--- config.mk ---
export PLATFORM = asap7
export DESIGN_NAME = instr_fetch_unit
export DESIGN_NICKNAME = d
export VERILOG_FILES = /design/src/rtl/instr_fetch_unit.sv
export SDC_FILE = /design/constraint.sdc
export NUM_CORES = 1
export LEC_CHECK = 0
export BUFFER_PORTS_ARGS = -buffer_cell BUFx2_ASAP7_75t_R
export CAP_MARGIN = 10
export CELL_PAD_IN_SITES_DETAIL_PLACEMENT = 1
export CELL_PAD_IN_SITES_GLOBAL_PLACEMENT = 2
export CORE_MARGIN = 0.75
export CORE_UTILIZATION = 36
export CORNER = TC
export CTS_BUF_LIST = BUFx16f_ASAP7_75t_R
export DETAILED_ROUTE_END_ITERATION = 8
export HOLD_SLACK_MARGIN = 3.0
export PLACE_DENSITY = 0.84
export SKIP_LAST_GASP = 1
export SYNTH_ARGS = -nofsm -noshare
export SYNTH_HDL_FRONTEND = slang
export SYNTH_SLANG_ARGS = --single-unit
--- constraint.sdc ---
# times in ps, capacitances in fF
create_clock -name clk -period 629 [get_ports clk]
set_input_delay 31.45 -clock clk [delete_from_list [all_inputs] [get_ports clk]]
set_output_delay 31.45 -clock clk [all_outputs]
set_load 0.5 [all_outputs]
--- src/rtl/instr_fetch_unit.sv ---
// PC-side fetch engine for the multicycle CPU: owns the program counter, latches
// instructions into the IR and computes the next PC on controller request.
module instr_fetch_unit #(
  parameter logic [31:0] LAST_PC = 32'd35,
  parameter int          CNT_W   = 16
) (
  input  logic             clk,
  input  logic             rst_n,
  input  logic             start,
  output logic [31:0]      imem_pc,
  input  logic [31:0]      imem_instr,
  input  logic             next_pc_en,
  input  logic [1:0]       pc_src,
  input  logic             branch_taken,
  output logic [31:0]      ir,
  output logic             ir_valid,
  output logic [31:0]      pc,
  output logic             halted,
  output logic [CNT_W-1:0] fetch_count
);

  localparam logic [1:0] S_IDLE   = 2'd0;
  localparam logic [1:0] S_FETCH  = 2'd1;
  localparam logic [1:0] S_DECODE = 2'd2;
  localparam logic [1:0] S_HALT   = 2'd3;

  localparam logic [1:0] SRC_BRANCH = 2'b01;
  localparam logic [1:0] SRC_JUMP   = 2'b10;

  localparam logic [CNT_W-1:0] CNT_ONE = {{(CNT_W-1){1'b0}}, 1'b1};
  localparam logic [CNT_W-1:0] CNT_MAX = {CNT_W{1'b1}};

  logic [1:0]       state;
  logic [31:0]      pc_reg;
  logic [31:0]      ir_reg;
  logic [CNT_W-1:0] cnt_reg;

  logic [31:0] offset;
  logic [31:0] target;
  logic        target_past_end;

  // Offset is relative to pc_reg+1; the immediate comes from the latched IR,
  // never from the memory bus, which is only meaningful on the FETCH edge.
  always_comb begin
    // NOTE: every always_comb output gets a default first so no path can
    // leave it unassigned and infer a latch.
    offset = 32'd0;
    unique case (pc_src)
      SRC_BRANCH: if (branch_taken) offset = {{16{ir_reg[15]}}, ir_reg[15:0]};
      SRC_JUMP:   offset = {{6{ir_reg[25]}}, ir_reg[25:0]};
      default:    offset = 32'd0;
    endcase
  end

  assign target          = pc_reg + 32'd1 + offset;
  assign target_past_end = (target > LAST_PC);

  // NOTE: sequential state uses non-blocking assignments so every register
  // samples the pre-edge values regardless of statement order.
  always_ff @(posedge clk or negedge rst_n) begin
    if (!rst_n) begin
      state   <= S_IDLE;
      pc_reg  <= 32'd0;
      ir_reg  <= 32'd0;
      cnt_reg <= '0;
    end else begin
      unique case (state)
        S_IDLE, S_HALT: begin
          if (start) begin
            state   <= S_FETCH;
            pc_reg  <= 32'd0;
            cnt_reg <= '0;
          end
        end
        S_FETCH: begin
          ir_reg <= imem_instr;
          if (cnt_reg != CNT_MAX) cnt_reg <= cnt_reg + CNT_ONE;
          state  <= S_DECODE;
        end
        S_DECODE: begin
          // start is deliberately not looked at here: a PC request wins.
          if (next_pc_en) begin
            pc_reg <= target;
            state  <= target_past_end ? S_HALT : S_FETCH;
          end
        end
        default: state <= S_IDLE;
      endcase
    end
  end

  assign imem_pc     = pc_reg;
  assign pc          = pc_reg;
  assign ir          = ir_reg;
  assign fetch_count = cnt_reg;
  assign ir_valid    = (state == S_DECODE);
  assign halted      = (state == S_HALT);

endmodule
==> results of run 1 <==
metal layers:
metal	GRT usage, %	wire length (um)	vias up
M2	23.9	1140	4763
M1	-	-	3117
M5	2.25	81	0
M6	0	0	0
M4	2.15	216	102
M3	20.8	1360	464
M7	0	0	-
report_power, final:
part / internal, uW / leakage (uW) / switching (uW)
Combinational: 369 / 0.0750 / 368
Clock: 106 / 0.00554 / 79.9
Sequential: 226 / 0.0131 / 85.2
placed cells by master, fill, tap and decap left out, types with 5 or more instances in the layout:
| cell | netlist | layout |
|---|---|---|
| BUFx2 | 70 | 151 |
| AO21x1 | 108 | 108 |
| INVx1 | 99 | 99 |
| DFFASRHQNx1 | 82 | 82 |
| TIEHIx1 | 1 | 82 |
| AND3x1 | 60 | 60 |
| OA21x2 | 57 | 57 |
| XNOR2x2 | 42 | 42 |
| OR3x1 | 41 | 41 |
| NAND2x1 | 32 | 32 |
| AND2x2 | 30 | 30 |
| NOR2x1 | 27 | 27 |
| OR4x1 | 23 | 23 |
| OR2x2 | 23 | 23 |
| OAI21x1 | 23 | 23 |
| AO32x1 | 15 | 15 |
| AND4x1 | 13 | 13 |
| MAJx2 | 12 | 12 |
| BUFx3 | 1 | 12 |
| AOI21x1 | 10 | 10 |
| BUFx16f | 0 | 9 |
| XOR2x2 | 8 | 8 |
| OA211x2 | 7 | 7 |
| AOI22x1 | 6 | 6 |
| AO221x1 | 6 | 6 |
| OR5x1 | 6 | 6 |
| OA31x2 | 5 | 5 |
| OAI22x1 | 5 | 5 |
worst max-delay path: cells and delay by family, from the launching register on:
kind            cells  cell delay [ps]
simple gates        5              196
flops               1               75
buf+inv             1               22
xor+xnor            1               39
compound gates      6              188
fa+ha+maj           1               25
synthesized netlist by cell type (all sizes together):
| cell | n | area share [%] |
|---|---|---|
| DFFASRHQN | 82 | 31 |
| AO221 | 6 | 0.87 |
| OA211 | 7 | 0.81 |
| OA21 | 57 | 5.8 |
| OR2 | 23 | 2.0 |
| XOR2 | 8 | 1.3 |
| AND3 | 60 | 5.2 |
| AND4 | 13 | 1.3 |
| FA | 1 | 0.20 |
| NAND3 | 4 | 0.64 |
| AO21 | 108 | 9.4 |
| NAND2 | 32 | 2.8 |
| BUF | 73 | 5.6 |
| AOI22 | 6 | 0.87 |
| XNOR2 | 42 | 6.7 |
| AO32 | 15 | 1.7 |
| NOR2 | 27 | 2.3 |
| TIEHI | 1 | 0.043 |
| MAJ | 12 | 1.6 |
| INV | 102 | 4.5 |
| AND2 | 30 | 2.6 |
| OR4 | 23 | 2.3 |
| OA31 | 5 | 1.1 |
| AOI21 | 10 | 1.2 |
| OR3 | 41 | 3.6 |
| OAI22 | 5 | 0.72 |
| OR5 | 6 | 0.69 |
| AND5 | 3 | 0.35 |
| OAI21 | 23 | 2.7 |
| AOI221 | 2 | 0.41 |
final cells by class:
type / count / share of cell area (%)
Multi-Input combinational cell: 569 / 50.2
Inverter: 102 / 3.83
Clock buffer: 9 / 2.44
Timing Repair Buffer: 163 / 10.2
Clock inverter: 7 / 0.986
Sequential cell: 82 / 26.3
Tap cell: 122 / 3.01
Tie cell: 82 / 3.03
final timing paths:
| check | start | endpoint | depth (start not counted) | slack [ps] |
|---|---|---|---|---|
| min in group clk | imem_instr[31] | ir[31]$_DFFE_PN0P_ | 3 | 12 |
| max in group asynchronous | rst_n | imem_pc[9]$_DFFE_PN0P_ | 2 | 483 |
| hold reg to reg | fetch_count[5]$_DFFE_PN0P_ | fetch_count[5]$_DFFE_PN0P_ | 1 | 59 |
| setup reg to reg | ir[0]$_DFFE_PN0P_ | state[1]$_DFFE_PN0P_ | 14 | 73 |
| setup / recovery | ir[0]$_DFFE_PN0P_ | state[1]$_DFFE_PN0P_ | 14 | 73 |
| hold / removal | rst_n | imem_pc[13]$_DFFE_PN0P_ | 1 | 4 |
logic make-up (layout without fill, tap and decap cells):
| logic type | Yosys count | count (layout) |
|---|---|---|
| AO/OA/AOI/OAI | 244 | 244 |
| AND/OR/NAND/NOR | 262 | 262 |
| buffers and inverters | 175 | 281 |
| flip-flops | 82 | 82 |
| adder cells (fa/ha/maj) | 13 | 13 |
| XOR/XNOR | 50 | 50 |
| other | 1 | 82 |
per-stage QoR:
| stage | setup slack (ps) | total power, uW |
|---|---|---|
| after floorplan | 113 | 892 |
| after global routing | 58.5 | 1280 |
| final | 73.3 | 1230 |
| after detailed placement | 64.3 | 1050 |
| after CTS | 75.8 | 1240 |
| after global placement | 69.6 | 1050 |
==> impl_metrics.env, run 1 <==
export IMPL_worst_ep_arrival_time_ps=598
export IMPL_grt_pass1_wl_mm=4.18
export IMPL_dr_pass1_iters=4
export IMPL_grt_pass1_vias=7894
export IMPL_endpoint_kind="register"
export IMPL_utilization_pct=43.1
export IMPL_clock_sinks=82
export IMPL_cts_root_buf="BUFx16f"
export IMPL_port_buffers=152
export IMPL_crit_path_start_kind="register"
export IMPL_max_stage_delay_ps=75
export IMPL_rsz0062_at_grt="false"
export IMPL_ys_warnings_count=1
export IMPL_detail_route_wl_per_cell_um=2.46
export IMPL_dieArea_um2=332
export IMPL_cap_violations=0
export IMPL_ios=153
export IMPL_final_nets=1049
export IMPL_overflow=0
export IMPL_dp_hpwl_mm=2.13
export IMPL_synth_simple_area_share_pct=23.8
export IMPL_syn_to_final_growth_pct=17.5
export IMPL_ctsLongestPathBuffers=2
export IMPL_gp_congestion=0.576
export IMPL_fin_skew_ps=5.83
export IMPL_htree_levels=3
export IMPL_synthAdderAreaFrac_pct=1.77
export IMPL_regArea_um2=31.1
export IMPL_synthesis_area_um2=101
export IMPL_design_area_um2=118
export IMPL_die_h_um=18.2
export IMPL_vias_per_cell=7.43
export IMPL_vdd_drop_max_mv=3.38
export IMPL_hold_violations=0
export IMPL_cp_required_ps=672
export IMPL_hold_class="in2async"
export IMPL_clock_fmax_ghz=1.80
export IMPL_status="complete, no violations"
export IMPL_antenna_cells=0
export IMPL_cp_max_fo=6
export IMPL_cts_setup_buffers=0
export IMPL_route_vias_total=8446
export IMPL_fin_crit_sh_pct=88.3
export IMPL_core_um2=275
export IMPL_initial_core_util_pct=36.6
export IMPL_worst_pin_slew_ps=220
export IMPL_grt_max_degree=48
export IMPL_period_minus_slack_ps=556
export IMPL_die_w_um=18.2
export IMPL_worst_path_most_repeated_cell="OR5x1"
export IMPL_synth_compound_area_share_pct=25.5
export IMPL_synth_comb_area_leader="compound AO/OA/AOI/OAI gates"
export IMPL_p_per_area_nw_per_um2=10400
export IMPL_slew_viol_final=0
export IMPL_p_leak_uw=0.0936
export IMPL_whs_ps=4.14
export IMPL_cts_tree="done"
export IMPL_fill_cells=1863
export IMPL_syn_avg_cell_area_um2=0.122
export IMPL_clk_pin_slew_ps=13
export IMPL_std_cell_rows=61
export IMPL_fin_cells=1136
export IMPL_critical_path_slowest_cell="DFFASRHQNx1"
export IMPL_synthCells=827
export IMPL_seq_area_frac_synth_pct=30.9
export IMPL_ys_seq_elements=82
export IMPL_setup_tns_ps=0
export IMPL_drtIter0Drc=158
export IMPL_cp_cell_sequence="OR4x1 -> AND3x1 -> FAx1 -> INVx1 -> AOI221x1 -> OA31x2 -> AO32x1 -> AO221x1 -> AOI21x1 -> XNOR2x2 -> OR5x1 -> OR5x1 -> OR5x1 -> OA21x2"
export IMPL_ctsHoldBuffers=0
export IMPL_ant_nets=0
export IMPL_grt_usage_pct=10.1
export IMPL_post_cts_resized=0
export IMPL_routed_wl_mm=2.79
export IMPL_synthDistinctLibCells=35
export IMPL_multi_input_area_um2=59.5
export IMPL_synth_xor_area_share_pct=7.96
export IMPL_cts_buffers=9
export IMPL_clkLatencyLatePin_ps=51
export IMPL_layout_drive_gt1_share_pct=36.1
export IMPL_placed_cells=1120
export IMPL_drc=0
export IMPL_relSlewSlack_pct=31.1
export IMPL_place_area_um2=114
export IMPL_crit_type="reg2reg"
export IMPL_setup_viol=0
No activity file was read; power rests on OpenSTA's default activity.
==> run 2: changes to the inputs <==
- CORE_ASPECT_RATIO: default -> 1.5
==> impl_metrics.env, run 2 (synthesized netlist as in run 1, its figures left out) <==
export IMPL_clkPwrFrac_pct=14.3
export IMPL_p_leak_uw=0.0935
export IMPL_vias_per_cell=7.17
export IMPL_finalPower_uw=1230
export IMPL_dp_hpwl_mm=2.27
export IMPL_dr_pass1_iters=4
export IMPL_p_seq_share_pct=25.4
export IMPL_rsz0062_at_grt="false"
export IMPL_fin_skew_ps=3.84
export IMPL_fill_cells=1880
export IMPL_relSlewSlack_pct=19.7
export IMPL_ctsLongestPathBuffers=2
export IMPL_period_minus_slack_ps=548
export IMPL_std_cell_rows=75
export IMPL_antenna_cells=0
export IMPL_gp_congestion=0.593
export IMPL_drc=0
export IMPL_crit_path_start_kind="register"
export IMPL_clock_fmax_ghz=1.82
export IMPL_layout_commonest_cell="BUFx2"
export IMPL_worst_pin_slew_ps=257
export IMPL_grt_usage_pct=10.6
export IMPL_ant_nets=0
export IMPL_drtIter0Drc=176
export IMPL_slew_viol_final=0
export IMPL_cap_violations=0
export IMPL_cp_max_fo=6
export IMPL_cts_setup_buffers=0
export IMPL_post_cts_resized=0
export IMPL_dieArea_um2=333
export IMPL_r2r_start="ir[0]$_DFFE_PN0P_"
export IMPL_htree_levels=3
export IMPL_setup_tns_ps=0
export IMPL_routed_wl_mm=2.88
export IMPL_cts_tree="done"
export IMPL_fin_crit_sh_pct=87.1
export IMPL_die_w_um=15.2
export IMPL_detail_route_wl_per_cell_um=2.48
export IMPL_hold_violations=0
export IMPL_switchingPower_uw=530
export IMPL_overflow=0
export IMPL_design_area_um2=119
export IMPL_p_per_area_nw_per_um2=10400
export IMPL_worst_ep_arrival_time_ps=591
export IMPL_syn_to_final_growth_pct=17.7
export IMPL_crit_path_end="state[1]$_DFFE_PN0P_"
export IMPL_ios=153
export IMPL_grt_pass1_vias=8079
export IMPL_status="complete, no violations"
export IMPL_initial_core_util_pct=36.6
export IMPL_place_ws_ps=67.7
export IMPL_worstReg2RegEnd="state[1]$_DFFE_PN0P_"
export IMPL_cp_required_ps=672
export IMPL_endpoint_kind="register"
export IMPL_power_internal_uw=698
export IMPL_r2r_cells=14
export IMPL_place_area_um2=115
export IMPL_setup_viol=0
export IMPL_port_buffers=152
export IMPL_vdd_drop_max_mv=2.55
export IMPL_final_nets=1049
export IMPL_critPathLaunch="ir[0]$_DFFE_PN0P_"
export IMPL_core_um2=276
export IMPL_clkLatencyLatePin_ps=50
export IMPL_cts_root_buf="BUFx16f"
export IMPL_final_cell_mix="BUFx2 (152), AO21x1 (108), INVx1 (100), DFFASRHQNx1 (82), TIEHIx1 (82)"
export IMPL_setup_ws_ps=80.8
export IMPL_sw_frac_of_total_pct=43.1
export IMPL_hold_class="in2reg"
export IMPL_clk_pin_slew_ps=12
export IMPL_utilization_pct=43.0
export IMPL_route_vias_total=8342
export IMPL_die_h_um=22.0
export IMPL_ff2ff_setup_slack_ps=81
export IMPL_clock_sinks=82
export IMPL_grt_pass1_wl_mm=4.35
export IMPL_combPwrFrac_pct=60.3
export IMPL_grt_max_degree=54
export IMPL_crit_type="reg2reg"
export IMPL_cts_buffers=9
export IMPL_ctsHoldBuffers=0
export IMPL_layout_drive_gt1_share_pct=36.0
run 2: area by class of cell:
type / count / area, um^2 / share of cell area (%)
multi-input cells: 569 / 59.5 / 50.1
flip-flops and latches: 82 / 31.1 / 26.2
repair buffers: 163 / 12.1 / 10.2
inverters: 102 / 4.53 / 3.82
well taps: 150 / 4.37 / 3.69
tie cells: 82 / 3.59 / 3.02
clock buffers: 9 / 2.89 / 2.43
clock inverters: 7 / 0.569 / 0.479
run 2: worst max-delay path, stage by stage (launching register included):
cell and delay, ps:
DFFASRHQNx1 74, OR3x1 26, AND3x1 32, FAx1 24, INVx1 22, AOI221x1 22
OA31x2 34, AO32x1 42, AO221x1 42, AOI21x1 21, XNOR2x2 39, OR5x1 41
OR5x1 48, OR5x1 47, OA21x2 25
run 2: worst min-delay path by stage:
stage | endpoint | startpoint | depth (start not counted)
6_report | state[0]$_DFFE_PN0P_ | start | 3
3_3_place_gp | fetch_count[5]$_DFFE_PN0P_ | fetch_count[5]$_DFFE_PN0P_ | 1
3_5_place_dp | fetch_count[5]$_DFFE_PN0P_ | fetch_count[5]$_DFFE_PN0P_ | 1
4_1_cts | state[0]$_DFFE_PN0P_ | start | 3
2_1_floorplan | fetch_count[0]$_DFFE_PN0P_ | rst_n | 0
5_1_grt | state[0]$_DFFE_PN0P_ | start | 3
run 2: per-layer routing:
metal / track usage (%) / wire length [um]
M2: 21.0 / 1000
M3: 24.1 / 1560
M4: 2.42 / 192
M5: 3.74 / 128
M6: 0 / 0
M7: 0 / 0
run 2: power by group through the flow:
stage / sequential, uW / combinational, uW / clock, uW
2_1_floorplan: 283 / 609 / 0
3_3_place_gp: 315 / 741 / 0
3_5_place_dp: 314 / 743 / 0
4_1_cts: 312 / 745 / 177
5_1_grt: 318 / 779 / 184
6_report: 311 / 741 / 176
run 2: metrics by stage:
stage	hold WS, ps	instances
3_3_place_gp	59.4	1148
5_1_grt	12.4	1164
2_1_floorplan	10.3	908
3_5_place_dp	60.8	1148
6_report	12.9	1164
4_1_cts	8.50	1164
==> run 3: changes to the inputs <==
- MAX_ROUTING_LAYER: default -> M5
==> impl_metrics.env, run 3 (synthesized netlist as in run 1, its figures left out) <==
export IMPL_status="complete, no violations"
export IMPL_initial_core_util_pct=36.6
export IMPL_hold_class="in2reg"
export IMPL_cts_buffers=9
export IMPL_whs_path_depth=3
export IMPL_cap_violations=0
export IMPL_ios=153
export IMPL_detail_route_wl_per_cell_um=2.48
export IMPL_setup_tns_ps=0
export IMPL_clkLatencyLatePin_ps=50
export IMPL_cp_cell_sequence="OR4x1 -> AND3x1 -> FAx1 -> INVx1 -> AOI221x1 -> OA31x2 -> AO32x1 -> AO221x1 -> AOI21x1 -> XNOR2x2 -> OR5x1 -> OR5x1 -> OR5x1 -> OA21x2"
export IMPL_vdd_drop_max_mv=2.26
export IMPL_worst_path_most_repeated_cell="OR5x1"
export IMPL_switchingPower_uw=530
export IMPL_p_leak_uw=0.0935
export IMPL_cts_setup_buffers=0
export IMPL_crit_type="reg2reg"
export IMPL_r2r_cells=14
export IMPL_setup_ws_ps=68.7
export IMPL_htree_levels=3
export IMPL_vias_per_cell=7.21
export IMPL_cp_required_ps=671
export IMPL_cts_tree="done"
export IMPL_route_vias_total=8383
export IMPL_final_cell_mix="BUFx2 (152), AO21x1 (108), INVx1 (99), DFFASRHQNx1 (82), TIEHIx1 (82)"
export IMPL_post_cts_resized=0
export IMPL_m3WireLength_mm=1.56
export IMPL_drtIter0Drc=157
export IMPL_clkPwrFrac_pct=14.3
export IMPL_routed_wl_mm=2.89
export IMPL_port_buffers=152
export IMPL_p_per_area_nw_per_um2=10400
export IMPL_clock_fmax_ghz=1.78
export IMPL_clk_pin_slew_ps=13
export IMPL_overflow=0
export IMPL_grt_pass1_vias=8128
export IMPL_rsz0062_at_grt="false"
export IMPL_crit_path_start_kind="register"
export IMPL_syn_to_final_growth_pct=17.7
export IMPL_cp_max_fo=6
export IMPL_dieArea_um2=333
export IMPL_power_internal_uw=698
export IMPL_die_w_um=15.2
export IMPL_dr_pass1_iters=4
export IMPL_fin_crit_sh_pct=89.1
export IMPL_fin_cells=1163
export IMPL_dp_hpwl_mm=2.27
export IMPL_drc=0
export IMPL_grt_usage_pct=13.8
export IMPL_endpoint_kind="register"
export IMPL_ant_nets=0
export IMPL_combPwrFrac_pct=60.2
export IMPL_max_stage_delay_ps=76
export IMPL_placed_cells=1148
export IMPL_final_nets=1049
export IMPL_cts_root_buf="BUFx16f"
export IMPL_sw_frac_of_total_pct=43.1
export IMPL_place_area_um2=115
export IMPL_relSlewSlack_pct=18.9
export IMPL_design_area_um2=119
export IMPL_ctsLongestPathBuffers=2
export IMPL_ctsHoldBuffers=0
export IMPL_antenna_cells=0
export IMPL_period_minus_slack_ps=560
export IMPL_fill_cells=1871
export IMPL_layout_drive_gt1_share_pct=36.0
export IMPL_grt_max_degree=54
export IMPL_layout_commonest_cell="BUFx2"
export IMPL_gp_congestion=0.661
export IMPL_die_h_um=22.0
export IMPL_critical_path_slowest_cell="DFFASRHQNx1"
export IMPL_place_ws_ps=62.6
export IMPL_dr_wl_m4_um=163
export IMPL_core_um2=276
export IMPL_hold_violations=0
export IMPL_worst_pin_slew_ps=259
export IMPL_std_cell_rows=75
export IMPL_worst_ep_arrival_time_ps=602
export IMPL_grt_pass1_wl_mm=4.35
export IMPL_p_seq_share_pct=25.5
export IMPL_utilization_pct=43.0
export IMPL_slew_viol_final=0
export IMPL_m2Wirelength_mm=1.03
export IMPL_clock_sinks=82
export IMPL_setup_viol=0
export IMPL_fin_skew_ps=4.57
==> run 3: routing by layer <==
layer / vias to the layer above / global-route usage (%) / part of all wire [%]
M1: 3116 / - / -
M2: 4780 / 21.1 / 36
M3: 372 / 23.9 / 54
M4: 115 / 2.01 / 5.6
M5: 0 / 4.05 / 4.7
M6: 0 / - / 0
M7: - / - / 0
==> run 3: worst max-delay path: cells and delay by family, from the launching register on <==
| family | cells | cell delay [ps] |
|---|---|---|
| AO/OA/AOI/OAI | 6 | 188 |
| XOR/XNOR | 1 | 40 |
| adder cells (fa/ha/maj) | 1 | 25 |
| buffers and inverters | 1 | 22 |
| flip-flops | 1 | 76 |
| AND/OR/NAND/NOR | 5 | 200 |
==> run 3: power by group through the flow <==
| stage | clock network [uW] | registers [uW] | logic (uW) |
|---|---|---|---|
| 5_1_grt | 183 | 319 | 777 |
| 6_report | 175 | 313 | 740 |
| 3_3_place_gp | 0 | 314 | 741 |
| 4_1_cts | 177 | 313 | 745 |
| 3_5_place_dp | 0 | 315 | 743 |
| 2_1_floorplan | 0 | 283 | 609 |
==> run 3: path summary, 6_finish.rpt <==
check | from | endpoint | slack (ps)
min in group asynchronous | rst_n | fetch_count[9]$_DFFE_PN0P_ | 25
max in group asynchronous | rst_n | ir[12]$_DFFE_PN0P_ | 451
worst min register to register | fetch_count[5]$_DFFE_PN0P_ | fetch_count[5]$_DFFE_PN0P_ | 60
worst min-delay path | start | state[0]$_DFFE_PN0P_ | 13
worst max register to register | ir[0]$_DFFE_PN0P_ | state[1]$_DFFE_PN0P_ | 69
worst max-delay path | ir[0]$_DFFE_PN0P_ | state[1]$_DFFE_PN0P_ | 69
==> run 3: area by class of cell <==
| type | count | area [um^2] | share of cell area, % |
|---|---|---|---|
| Clock buffer | 9 | 2.89 | 2.43 |
| Clock inverter | 6 | 0.539 | 0.455 |
| Inverter | 102 | 4.53 | 3.82 |
| Multi-Input combinational cell | 569 | 59.5 | 50.1 |
| Sequential cell | 82 | 31.1 | 26.2 |
| Tap cell | 150 | 4.37 | 3.69 |
| Tie cell | 82 | 3.59 | 3.03 |
| Timing Repair Buffer | 163 | 12.1 | 10.2 |
==> run 3: through the flow <==
step / hold WS, ps / power (uW)
after floorplan: 10.3 / 892
after global placement: 59.4 / 1060
after detailed placement: 61.1 / 1060
after CTS: 9.88 / 1240
after global routing: 12.0 / 1280
final: 12.8 / 1230
